===== config.mk =====
export PLATFORM = asap7
export DESIGN_NAME = speed_tick_ctrl_flat
export DESIGN_NICKNAME = d
export VERILOG_FILES = /design/src/rtl/speed_tick_ctrl_if.sv /design/src/rtl/speed_tick_ctrl.sv /design/src/flat_wrapper.sv
export SDC_FILE = /design/constraint.sdc
export NUM_CORES = 1
export LEC_CHECK = 0
export BUFFER_PORTS_ARGS = -buffer_cell BUFx2_ASAP7_75t_R
export CORE_ASPECT_RATIO = 0.6
export CORE_UTILIZATION = 30
export CORNER = BC
export DETAILED_ROUTE_END_ITERATION = 8
export GPL_TIMING_DRIVEN = 1
export HOLD_SLACK_MARGIN = 12.0
export MAX_ROUTING_LAYER = M5
export SLEW_MARGIN = 20
export SYNTH_ARGS = -nofsm -noshare
export SYNTH_HDL_FRONTEND = slang
export SYNTH_SLANG_ARGS = --single-unit

===== constraint.sdc =====
# times in ps, capacitances in fF
create_clock -name clk_100mhz -period 690 [get_ports clk_100mhz]
set_input_delay 34.5 -clock clk_100mhz [delete_from_list [all_inputs] [get_ports clk_100mhz]]
set_output_delay 34.5 -clock clk_100mhz [all_outputs]
set_load 5 [all_outputs]

===== src/rtl/speed_tick_ctrl_if.sv =====
// speed_tick_ctrl_if: switch/control inputs and tick/status outputs of the
// single-clock speed controller.
//   sw        : raw speed-select switches (asynchronous)
//   dir       : count direction, 0 = up, 1 = down
//   hold      : freeze the speed counter while high
//   tick      : one-cycle enable pulse at the selected rate
//   led       : top LED_W bits of the speed counter
//   speed_idx : speed index currently in effect
//   pending   : an accepted speed change is waiting for the period boundary
interface speed_tick_ctrl_if #(
  parameter int unsigned SEL_W = 2,
  parameter int unsigned LED_W = 4
) ();
  logic [SEL_W-1:0] sw;
  logic             dir;
  logic             hold;
  logic             tick;
  logic [LED_W-1:0] led;
  logic [SEL_W-1:0] speed_idx;
  logic             pending;

  modport master (output sw, dir, hold, input tick, led, speed_idx, pending);
  modport slave  (input sw, dir, hold, output tick, led, speed_idx, pending);
endinterface


===== src/rtl/speed_tick_ctrl.sv =====
// speed_tick_ctrl: speed selection as a clock-enable tick from one clock.
// Switches are synchronised and debounced; a new speed takes effect only at
// the end of the running period so the tick never produces a runt period.
// An up/down/hold counter advanced by the tick drives the LED bar.
//   clk_100mhz : sole clock
//   rst        : synchronous active-high reset
//   bus        : slave side of speed_tick_ctrl_if (sw/dir/hold in,
//                tick/led/speed_idx/pending out)
module speed_tick_ctrl #(
  parameter int unsigned NUM_SPEEDS = 4,
  parameter int unsigned SEL_W = 2,
  parameter int unsigned DIV_W = 8,
  parameter logic [NUM_SPEEDS*DIV_W-1:0] DIV_TABLE = {8'd1, 8'd2, 8'd20, 8'd0},
  parameter int unsigned CNT_W = 27,
  parameter int unsigned LED_W = 4,
  parameter int unsigned DEBOUNCE_CYCLES = 1000000
) (
  input  logic             clk_100mhz,
  input  logic             rst,
  speed_tick_ctrl_if.slave bus
);

  localparam int unsigned DBC_W = (DEBOUNCE_CYCLES > 1) ? $clog2(DEBOUNCE_CYCLES) : 1;
  localparam logic [DBC_W-1:0] DBC_LAST = DBC_W'(DEBOUNCE_CYCLES - 1);

  typedef enum logic [1:0] {
    ST_STOPPED = 2'd0,
    ST_RUN     = 2'd1,
    ST_PENDING = 2'd2
  } state_t;

  // Divider table lookup; indices with no table entry read as stopped.
  function automatic logic [DIV_W-1:0] div_of(input logic [SEL_W-1:0] idx);
    logic [DIV_W-1:0] d;
    d = '0;
    for (int unsigned i = 0; i < NUM_SPEEDS; i++) begin
      if (idx == SEL_W'(i)) d = DIV_TABLE[i*DIV_W +: DIV_W];
    end
    return d;
  endfunction

  logic [SEL_W-1:0] r_sync1;
  logic [SEL_W-1:0] r_sync2;
  logic [SEL_W-1:0] r_sw_stable;
  logic [DBC_W-1:0] r_dbc;

  state_t           r_state;
  logic [DIV_W-1:0] r_presc;
  logic [SEL_W-1:0] r_idx;
  logic             r_pend;
  logic [CNT_W-1:0] r_cnt;

  state_t           w_state_nxt;
  logic [DIV_W-1:0] w_presc_nxt;
  logic [SEL_W-1:0] w_idx_nxt;
  logic             w_pend_nxt;
  logic [DIV_W-1:0] w_div_act;
  logic [DIV_W-1:0] w_div_new;
  logic             w_tick;

  // Two-flop synchroniser followed by the debounce counter.
  // r_sync1 is the value r_sync2 takes next; a disagreement means the switch
  // is still moving, so the stability count restarts.
  always_ff @(posedge clk_100mhz) begin
    if (rst) begin
      r_sync1     <= '0;
      r_sync2     <= '0;
      r_sw_stable <= '0;
      r_dbc       <= '0;
    end else begin
      r_sync1 <= bus.sw;
      r_sync2 <= r_sync1;
      if ((r_sync2 == r_sw_stable) || (r_sync1 != r_sync2)) begin
        r_dbc <= '0;
      end else if (r_dbc == DBC_LAST) begin
        r_sw_stable <= r_sync2;
        r_dbc       <= '0;
      end else begin
        r_dbc <= r_dbc + DBC_W'(1);
      end
    end
  end

  assign w_div_act = div_of(r_idx);
  assign w_div_new = div_of(r_sw_stable);
  // Tick is a pure decode of registered state.
  assign w_tick    = (r_state != ST_STOPPED) && (r_presc == (w_div_act - DIV_W'(1)));

  // Speed FSM state register.
  always_ff @(posedge clk_100mhz) begin
    if (rst) begin
      r_state <= ST_STOPPED;
      r_presc <= '0;
      r_idx   <= '0;
      r_pend  <= '0;
    end else begin
      r_state <= w_state_nxt;
      r_presc <= w_presc_nxt;
      r_idx   <= w_idx_nxt;
      r_pend  <= w_pend_nxt;
    end
  end

  // Speed FSM next state; a change commits only on the old rate's tick.
  always_comb begin
    w_state_nxt = r_state;
    w_presc_nxt = r_presc;
    w_idx_nxt   = r_idx;
    w_pend_nxt  = r_pend;
    case (r_state)
      ST_STOPPED: begin
        w_presc_nxt = '0;
        if (r_sw_stable != r_idx) begin
          w_idx_nxt = r_sw_stable;
          if (w_div_new != '0) w_state_nxt = ST_RUN;
        end else if (w_div_act != '0) begin
          w_state_nxt = ST_RUN;
        end
      end
      ST_RUN: begin
        w_presc_nxt = w_tick ? '0 : r_presc + DIV_W'(1);
        if (r_sw_stable != r_idx) begin
          w_state_nxt = ST_PENDING;
          w_pend_nxt  = 1'b1;
        end
      end
      ST_PENDING: begin
        w_presc_nxt = w_tick ? '0 : r_presc + DIV_W'(1);
        if (r_sw_stable == r_idx) begin
          w_state_nxt = ST_RUN;
          w_pend_nxt  = 1'b0;
        end else if (w_tick) begin
          w_idx_nxt   = r_sw_stable;
          w_presc_nxt = '0;
          w_pend_nxt  = 1'b0;
          w_state_nxt = (w_div_new != '0) ? ST_RUN : ST_STOPPED;
        end
      end
      default: begin
        w_state_nxt = ST_STOPPED;
        w_presc_nxt = '0;
        w_pend_nxt  = 1'b0;
      end
    endcase
  end

  // Speed counter: wraps modulo 2**CNT_W, frozen by hold, kept across speed changes.
  always_ff @(posedge clk_100mhz) begin
    if (rst) begin
      r_cnt <= '0;
    end else if (w_tick && !bus.hold) begin
      r_cnt <= bus.dir ? (r_cnt - CNT_W'(1)) : (r_cnt + CNT_W'(1));
    end
  end

  assign bus.tick      = w_tick;
  assign bus.led       = r_cnt[CNT_W-1 -: LED_W];
  assign bus.speed_idx = r_idx;
  assign bus.pending   = r_pend;

endmodule

===== src/flat_wrapper.sv =====
// flat-port wrapper written by rule: the top's interface ports become plain ports
module speed_tick_ctrl_flat 
#(
  parameter int unsigned NUM_SPEEDS = 4,
  parameter int unsigned SEL_W = 2,
  parameter int unsigned DIV_W = 8,
  parameter logic [NUM_SPEEDS*DIV_W-1:0] DIV_TABLE = {8'd1, 8'd2, 8'd20, 8'd0},
  parameter int unsigned CNT_W = 27,
  parameter int unsigned LED_W = 4,
  parameter int unsigned DEBOUNCE_CYCLES = 1000000
)
  (clk_100mhz, rst, bus_sw, bus_dir, bus_hold, bus_tick, bus_led, bus_speed_idx, bus_pending);
  speed_tick_ctrl_if #(.SEL_W(SEL_W), .LED_W(LED_W)) bus_i ();
  input  logic clk_100mhz;
  input  logic rst;
  input wire logic [$bits(bus_i.sw)-1:0] bus_sw;
  input wire logic [$bits(bus_i.dir)-1:0] bus_dir;
  input wire logic [$bits(bus_i.hold)-1:0] bus_hold;
  output wire logic [$bits(bus_i.tick)-1:0] bus_tick;
  output wire logic [$bits(bus_i.led)-1:0] bus_led;
  output wire logic [$bits(bus_i.speed_idx)-1:0] bus_speed_idx;
  output wire logic [$bits(bus_i.pending)-1:0] bus_pending;
  assign bus_i.sw = bus_sw;
  assign bus_i.dir = bus_dir;
  assign bus_i.hold = bus_hold;
  assign bus_tick = bus_i.tick;
  assign bus_led = bus_i.led;
  assign bus_speed_idx = bus_i.speed_idx;
  assign bus_pending = bus_i.pending;
  speed_tick_ctrl #(.NUM_SPEEDS(NUM_SPEEDS), .SEL_W(SEL_W), .DIV_W(DIV_W), .DIV_TABLE(DIV_TABLE), .CNT_W(CNT_W), .LED_W(LED_W), .DEBOUNCE_CYCLES(DEBOUNCE_CYCLES)) u_core (.clk_100mhz(clk_100mhz), .rst(rst), .bus(bus_i));
endmodule

# Yosys cells after proc, flatten, opt, wreduce, memory -nomap -nowiden
# Cells that the tools add are included.
dict set report word_totals {
  ff_bits 66
  in_bits 6
  out_inout_bits 8
  elab_cells 78
}
dict set report classes {
  add_sub_neg 5
  n_eq_ne 21
  n_mux 27
  bitwise 2
  reduce_logical 14
}
# cell n
set ops {}
lappend ops {{$mux W5} 6}
lappend ops {{$add A27 B1 Y27 const B} 1}
lappend ops {{$mux W27} 1}
lappend ops {{$sub A27 B1 Y27 const B} 1}
lappend ops {{$mux W8} 3}
lappend ops {{$add A20 B1 Y20 const B} 1}
lappend ops {{$eq A20 B20 Y1 const B} 1}
lappend ops {{$mux W2} 9}
lappend ops {{$pmux W8 S2} 1}
lappend ops {{$reduce_bool A8 Y1} 2}
lappend ops {{$eq A2 B2 Y1 const B} 5}
lappend ops {{$add A8 B1 Y8 const B} 1}
lappend ops {{$eq A8 B8 Y1} 1}
lappend ops {{$reduce_and A4 Y1} 2}
lappend ops {{$eq A2 B1 Y1 const B} 3}
lappend ops {{$ne A2 B1 Y1 const B} 3}
lappend ops {{$ne A3 B1 Y1 const B} 2}
lappend ops {{$pmux W2 S3} 1}
lappend ops {{$sub A5 B1 Y6 const B} 1}
lappend ops {{$eq A2 B2 Y1} 2}
lappend ops {{$mux W1} 4}
lappend ops {{$ne A2 B2 Y1} 2}
lappend ops {{$pmux W2 S2} 1}
lappend ops {{$reduce_bool A2 Y1} 2}
lappend ops {{11 further kinds} 13}

# Logic depth before layout (Yosys ltp)
# Gate-level depths: netlist of run 1.
dict set report depth {
  ltp_word 11
  depth_mapped 10
}

# Least setup slack after synthesis of run 1
# No wires, ideal clock.
dict set report synth_timing {
  path_kind {reg2reg}
  startpoint {reg u_core.r_dbc[0]}
  endpoint {reg u_core.r_dbc[19]}
  setup_time_ps 14.9
  arrival_time_ps 263.2
  required_ps 675.1
  path_slack_ps 411.9
  path_stages_with_launch 8
  n_path_buf 0
  period_less_slack_ps 278.1
  path_cell_list {DFFHQNx1 -> OR5x2 -> OR4x2 -> OR4x2 -> OR3x2 -> OR4x1 -> XOR2x2 -> AND2x4}
}
dict set report synth_between {
  elab_chain_cells 2
}
# element line
set synth_lines {}
lappend synth_lines {{start: declaration} speed_tick_ctrl.sv:45} ;# logic [DBC_W-1:0] r_dbc;
lappend synth_lines {{start signal: assignment} speed_tick_ctrl.sv:79} ;# r_dbc <= r_dbc + DBC_W'(1);
lappend synth_lines {{branches (longest 2 deep; another with $add A20 B1 Y20)} n/a}
# Parallel ways; which one is timed is not known.
# A chain may end at the register's enable or synchronous reset.

# Worst setup path in the final report of run 1
dict set report layout_timing {
  startpoint {reg u_core.r_presc[0]}
  endpoint {reg u_core.r_cnt[21]}
}
dict set report layout_between {
  elab_chain_cells 3
}
# element line
set layout_lines {}
lappend layout_lines {{start: declaration} speed_tick_ctrl.sv:48} ;# logic [DIV_W-1:0] r_presc;
lappend layout_lines {{start signal: assignment} speed_tick_ctrl.sv:98} ;# r_presc <= w_presc_nxt;
lappend layout_lines {{$eq A8 B8 Y1} speed_tick_ctrl.sv:87} ;# assign w_tick = (r_state != ST_STOPPED) && (r_presc == (w_div_act - DIV_W'(1)));
lappend layout_lines {{$logic_and A1 B1 Y1} speed_tick_ctrl.sv:87}
lappend layout_lines {{$logic_and A1 B1 Y1} speed_tick_ctrl.sv:151} ;# end else if (w_tick && !bus.hold) begin
lappend layout_lines {{end signal: assignment} speed_tick_ctrl.sv:152} ;# r_cnt <= bus.dir ? (r_cnt - CNT_W'(1)) : (r_cnt + CNT_W'(1));
lappend layout_lines {{end: declaration} speed_tick_ctrl.sv:51} ;# logic [CNT_W-1:0] r_cnt;
# No other way between the ends.

==> results.yml, run 1 <==
outcome:
  status: "finished, final reports clean"
detailed_routing:
  via_count: 4697
  first_pass_iters: 4
  finalWirelength_microns: 1230
  viasPerCell: 7.61
  drt-initial-drc-count: 89
  drc: 0
  m3_wirelength_microns: 521
  wl_m2_microns: 583
  dr_wl_m4_microns: 107
  wl_per_cell_microns: 1.99
  ant_nets: 0
finish:
  final_util_pct: 32.0
  final_area_sq_um: 70.2
  multiInputGateArea_sq_um: 43.6
  drive_gt1_share_pct: 30.6
  antenna_cells: 0
  final_cell_mix: "66 x DFFHQNx1, 46 x NAND2x1, 44 x AND3x1"
  syn2layout_area_growth_pct: 3.77
  layout_commonest_cell: "DFFHQNx1"
  nFillCells: 964
  num-nets-final: 535
  ff_latch_area_sq_um: 19.2
place:
  portBuffers: 13
  dpl_cell_area_sq_um: 67.7
  gp_congestion: 0.606
  detailed_place_hpwl_microns: 872
timing:
  worst_slew_margin_rel_pct: 26.3
  hold_viol: 0
  worstMarginPinSlew_ps: 236
  rsz0062_at_grt: "false"
  finalSetupViolCount: 0
  min_period_ps: 301
  slew_viol_final: 0
  setup_tns_ps: 0
  finalCritPeriodShare_pct: 43.7
  fmax_mhz: 3320
  skew_ps: 4.08
power:
  pwr-share-seq_pct: 49.0
  p_int_uw: 216
  finalPower_uw: 316
  p_comb_share_pct: 17.1
  power_density_nw_per_um2: 4500
  vdd_drop_max_mv: 1.37
  static-leakage-power_uw: 0.0463
  swShare_pct: 31.7
  p_sw_uw: 99.9
  pwr-share-clk_pct: 33.9
yosys:
  async_flop_share_pct: 0
  synth-seq-cells: 66
  syn_area_sq_um: 67.6
  avgSynthCellArea_sq_um: 0.124
  synth_cell_type_count: 40
  synth_fp_nets: 551
  seq_area_frac_synth_pct: 28.5
  yosys_warnings: 1
  synth_ff_type: "DFFHQNx1"
  synthCells: 544
die:
  io_pins: 14
  start_util_pct: 30.8
  core-area_sq_um: 219
  dieWidth_microns: 21.4
  rows: 42
  fp.dieH_microns: 13.6
  die_area_sq_um: 291
clocking:
  htree_levels: 3
  cts_buffers: 9
  root_buffer: "BUFx4"
  cts_num_sinks: 66
  cts_max_path_buffers: 2
  hold_buffers: 5
  cts_tree: "done"
  cts_setup_buffers: 0
  path_clk_slew_ps: 20
  post_cts_resized: 0
  clock_latency_ps: 49
critical_path:
  critical_path_class: "flop to flop"
  cpPeakStageDelay_ps: 62
  start_kind: "flop"
  worstPathMaxFanout: 21
  worstPathRequired_ps: 736
  worstSetupEndpointType: "flop"
  reg2reg_slack_ps: 389
  reg2reg_depth: 7
  timing.rr.start: "u_core.r_presc[0]"
  crit_path_cell_trace: "XNOR2x2 -> OR4x1 -> AOI221x1 -> NAND2x1 -> OR4x1 -> OA211x2 -> AO21x1"
  crit_slowest_cell: "NAND2x1"
  r2r-end: "u_core.r_cnt[21]"
  arrival_ps: 348
  cp_common_cell: "OR4x1"
  startpoint: "u_core.r_presc[0]"
min_path:
  min-delay-start: "rst"
  hp-class: "input port to flop"
  hold_depth: 3
  holdPathEnd: "u_core.r_sync2[1]"
job:
  drv_cap: 0
grt:
  grt_pass1_wl_microns: 2030
  grt_max_degree: 56
  grt_use_total_pct: 6.89
  grt_pass1_vias: 4233
  overflow: 0
layout make-up:
cell class	instances	area share (%)
clock buffers	9	1.31
clock inverters	7	1.64
inverters	32	2.00
multi-input cells	400	62.1
flip-flops and latches	66	27.4
well taps	84	3.49
repair buffers	19	2.00
metrics by stage:
stage / hold slack (ps) / cells / setup WS (ps)
final: 13.9 / 617 / 389
after global routing: 14.5 / 617 / 375
after CTS: 13.2 / 617 / 388
after detailed placement: 38.7 / 596 / 351
after global placement: 38.7 / 596 / 353
after floorplan: 36.7 / 544 / 412
sequential cells by signal, summed over array words and instances (netlist names):
register / count
u_core.r_presc: 8
u_core.r_cnt: 27
u_core.r_sync2: 2
u_core.r_dbc: 20
u_core.r_sw_stable: 2
u_core.bus.pending: 1
u_core.r_sync1: 2
u_core.bus.speed_idx: 2
u_core.r_state: 2
worst max path at each step:
stage                                   to  cells after the start
after floorplan           u_core.r_dbc[19]                      7
after global placement    u_core.r_cnt[19]                      9
after detailed placement  u_core.r_cnt[26]                      9
after CTS                 u_core.r_cnt[21]                      7
after global routing      u_core.r_cnt[21]                      7
final                     u_core.r_cnt[21]                      7
power by group through the flow:
stage / Sequential [uW] / Clock (uW) / Combinational (uW)
2_1_floorplan: 158 / 0 / 51.7
3_3_place_gp: 160 / 0 / 52.6
3_5_place_dp: 161 / 0 / 53.1
4_1_cts: 155 / 109 / 54.0
5_1_grt: 155 / 113 / 56.6
6_report: 155 / 107 / 54.0
cells by family (layout without fill, tap and decap cells):
logic type / Yosys count / in the layout / synth area share (%)
simple gates: 253 / 253 / 36.2
flops: 66 / 66 / 28.5
fa+ha+maj: 1 / 1 / 0.302
buf+inv: 78 / 67 / 7.05
compound gates: 114 / 114 / 20.4
xor+xnor: 32 / 32 / 7.59
worst max-delay path: cells and delay by family, from the launching register on:
family	cells	cell delay (ps)
AO/OA/AOI/OAI	3	73
XOR/XNOR	1	29
flip-flops	1	55
AND/OR/NAND/NOR	3	137
Yosys cell counts, drive strengths merged (15+ instances only):
| cell | number | share of area [%] |
|---|---|---|
| BUF | 46 | 5.0 |
| OA21 | 20 | 3.0 |
| OAI21 | 23 | 4.0 |
| OR2 | 18 | 2.5 |
| OR4 | 17 | 2.6 |
| NAND2 | 46 | 6.0 |
| DFFHQN | 66 | 28 |
| OR3 | 25 | 3.4 |
| NOR2 | 16 | 2.1 |
| XNOR2 | 17 | 4.0 |
| XOR2 | 15 | 3.6 |
| AO21 | 26 | 3.4 |
| AND3 | 44 | 5.7 |
| AND2 | 30 | 4.0 |
| AND4 | 30 | 4.5 |
| INV | 32 | 2.1 |
routing by layer:
| metal | part of all wire (%) | global-route usage (%) | vias to the layer above |
|---|---|---|---|
| M5 | 1.3 | 1.16 | 0 |
| M1 | - | - | 1896 |
| M6 | 0 | - | 0 |
| M3 | 42 | 9.04 | 201 |
| M7 | 0 | - | - |
| M2 | 48 | 13.8 | 2582 |
| M4 | 8.7 | 1.79 | 18 |
No activity file was read; power rests on OpenSTA's default activity.
==> run 2, diff against run 1 <==
==> constraint.sdc (replaced) <==
# times in ps, capacitances in fF
create_clock -name clk_100mhz -period 270 [get_ports clk_100mhz]
set_input_delay 13.5 -clock clk_100mhz [delete_from_list [all_inputs] [get_ports clk_100mhz]]
set_output_delay 13.5 -clock clk_100mhz [all_outputs]
set_load 5 [all_outputs]
==> results.yml, run 2 (same netlist as run 1, synthesis figures left out) <==
power:
  finalPower_uw: 825
  pwr-share-seq_pct: 47.0
  p_comb_share_pct: 19.4
  vdd_drop_max_mv: 2.88
  p_sw_uw: 232
  swShare_pct: 28.1
  p_int_uw: 593
  pwr-share-clk_pct: 33.6
  power_density_nw_per_um2: 11200
  static-leakage-power_uw: 0.0518
place:
  gp_congestion: 0.626
  detailed_place_hpwl_microns: 974
  dpl_cell_area_sq_um: 71.1
  portBuffers: 13
finish:
  num-nets-final: 575
  syn2layout_area_growth_pct: 8.82
  drive_gt1_share_pct: 35.4
  layout_commonest_cell: "DFFHQNx1"
  largest_registers: "u_core.r_cnt x27, u_core.r_dbc x20, u_core.r_presc x8"
  final_area_sq_um: 73.6
  antenna_cells: 0
  final_cell_mix: "66 x DFFHQNx1, 46 x NAND2x1, 44 x AND3x1"
  regMostFlops: "u_core.r_cnt"
  largest_reg_flops: 27
  nFillCells: 976
timing:
  worstMarginPinSlew_ps: 89.7
  slew_viol_final: 0
  finalCritPeriodShare_pct: 95.0
  worst_slew_margin_rel_pct: 72.0
  min_period_ps: 256
  fmax_mhz: 3900
  setup_tns_ps: 0
  hold_viol: 0
  finalSetupViolCount: 0
  skew_ps: 3.78
  rsz0062_at_grt: "false"
critical_path:
  worstSetupEndpointType: "flop"
  crit_slowest_cell: "OR5x2"
  reg2reg_slack_ps: 14
  worstPathRequired_ps: 310
  r2r-end: "u_core.r_dbc[19]"
  crit_family: "simple AND/OR/NAND/NOR gates"
  arrival_ps: 296
  worst-path-buf-inv: 0
  startpoint: "u_core.r_dbc[0]"
  crit_end: "u_core.r_dbc[19]"
  worstPathMaxFanout: 5
  crit_path_cell_trace: "OR5x2 -> OR4x2 -> OR4x2 -> OR3x2 -> OR4x1 -> XOR2x2 -> AND2x4"
  path_depth: 7
  cpPeakStageDelay_ps: 41
  critical_path_class: "flop to flop"
  timing.rr.start: "u_core.r_dbc[0]"
  reg2reg_depth: 7
  start_kind: "flop"
  cp_common_cell: "OR4x2"
detailed_routing:
  wl_per_cell_microns: 2.01
  via_count: 4928
  m3_wirelength_microns: 553
  ant_nets: 0
  viasPerCell: 7.50
  dr_wl_m4_microns: 109
  wl_m2_microns: 642
  first_pass_iters: 4
  drc: 0
  finalWirelength_microns: 1320
  drt-initial-drc-count: 91
clocking:
  post_cts_resized: 0
  root_buffer: "BUFx4"
  clock_latency_ps: 48
  cts_max_path_buffers: 2
  cts_setup_buffers: 0
  hold_buffers: 10
  cts_tree: "done"
  cts_buffers: 9
  cts_num_sinks: 66
  path_clk_slew_ps: 17
  htree_levels: 3
min_path:
  hp-class: "input port to flop"
  min-delay-start: "rst"
die:
  dieWidth_microns: 21.4
  core-area_sq_um: 219
  start_util_pct: 30.8
  rows: 42
  fp.dieH_microns: 13.6
  die_area_sq_um: 291
  io_pins: 14
job:
  drv_cap: 0
grt:
  overflow: 0
  grt_use_total_pct: 7.23
  grt_pass1_vias: 4417
  grt_max_degree: 24
  grt_pass1_wl_microns: 2080
outcome:
  status: "finished, final reports clean"
run 2: cell types whose count changed in the layout (fill, tap and decap cells not counted), moves of 2 or more:
cell / previous run / this run
BUFx6f: 0 / 6
BUFx4f: 0 / 2
BUFx3: 1 / 30
BUFx2: 18 / 24
run 2: worst min path at each step:
stage | slack, ps | to | cells past startpoint
after global placement | 30 | u_core.r_sync1[0] | 2
after detailed placement | 29 | u_core.r_sync1[0] | 2
after floorplan | 16 | u_core.r_sync1[0] | 1
final | 13 | u_core.r_sync2[0] | 4
after global routing | 12 | u_core.r_cnt[1] | 4
after CTS | 12 | u_core.r_sync1[1] | 5
run 2: power by group through the flow:
stage	combinational, uW	clock (uW)	sequential [uW]
CTS	160	281	388
detailed placement	156	0	402
floorplan	132	0	403
global route	167	291	388
global placement	155	0	402
finish	160	277	388
run 2: cell type report:
type                            count  area, sq um  share of cell area [%]
Clock buffer                       13         1.46                    1.98
Clock inverter                      3        0.248                   0.337
Inverter                           32         1.40                    1.90
Sequential cell                    66         19.2                    26.2
Timing Repair Buffer               59         5.18                    7.04
Tap cell                           84         2.45                    3.33
Multi-Input combinational cell    400         43.6                    59.3
run 2: stage by stage:
step                      setup slack, ps  util, %  instances  hold slack [ps]
final                                13.5     33.6        657             13.5
after global routing                 9.30     33.6        657             12.3
after CTS                            14.2     33.6        657             12.3
after detailed placement             11.8     32.4        631             29.5
after global placement               13.0     32.4        631             29.9
after floorplan                     -6.77        -        544             15.7
run 2: layer usage:
metal | part of all wire [%] | up-vias | track usage (%)
M1 | - | 1976 | -
M2 | 49 | 2711 | 14.7
M3 | 42 | 220 | 9.41
M4 | 8.2 | 21 | 1.95
M5 | 1.2 | 0 | 1.00
M6 | 0 | 0 | -
M7 | 0 | - | -
run 2: worst register-to-register path: cells and delay by family, from the launching register on:
family | cells | stage delay, ps
and+or+nand+nor | 6 | 184
DFF | 1 | 39
xor gates and xnor gates | 1 | 26
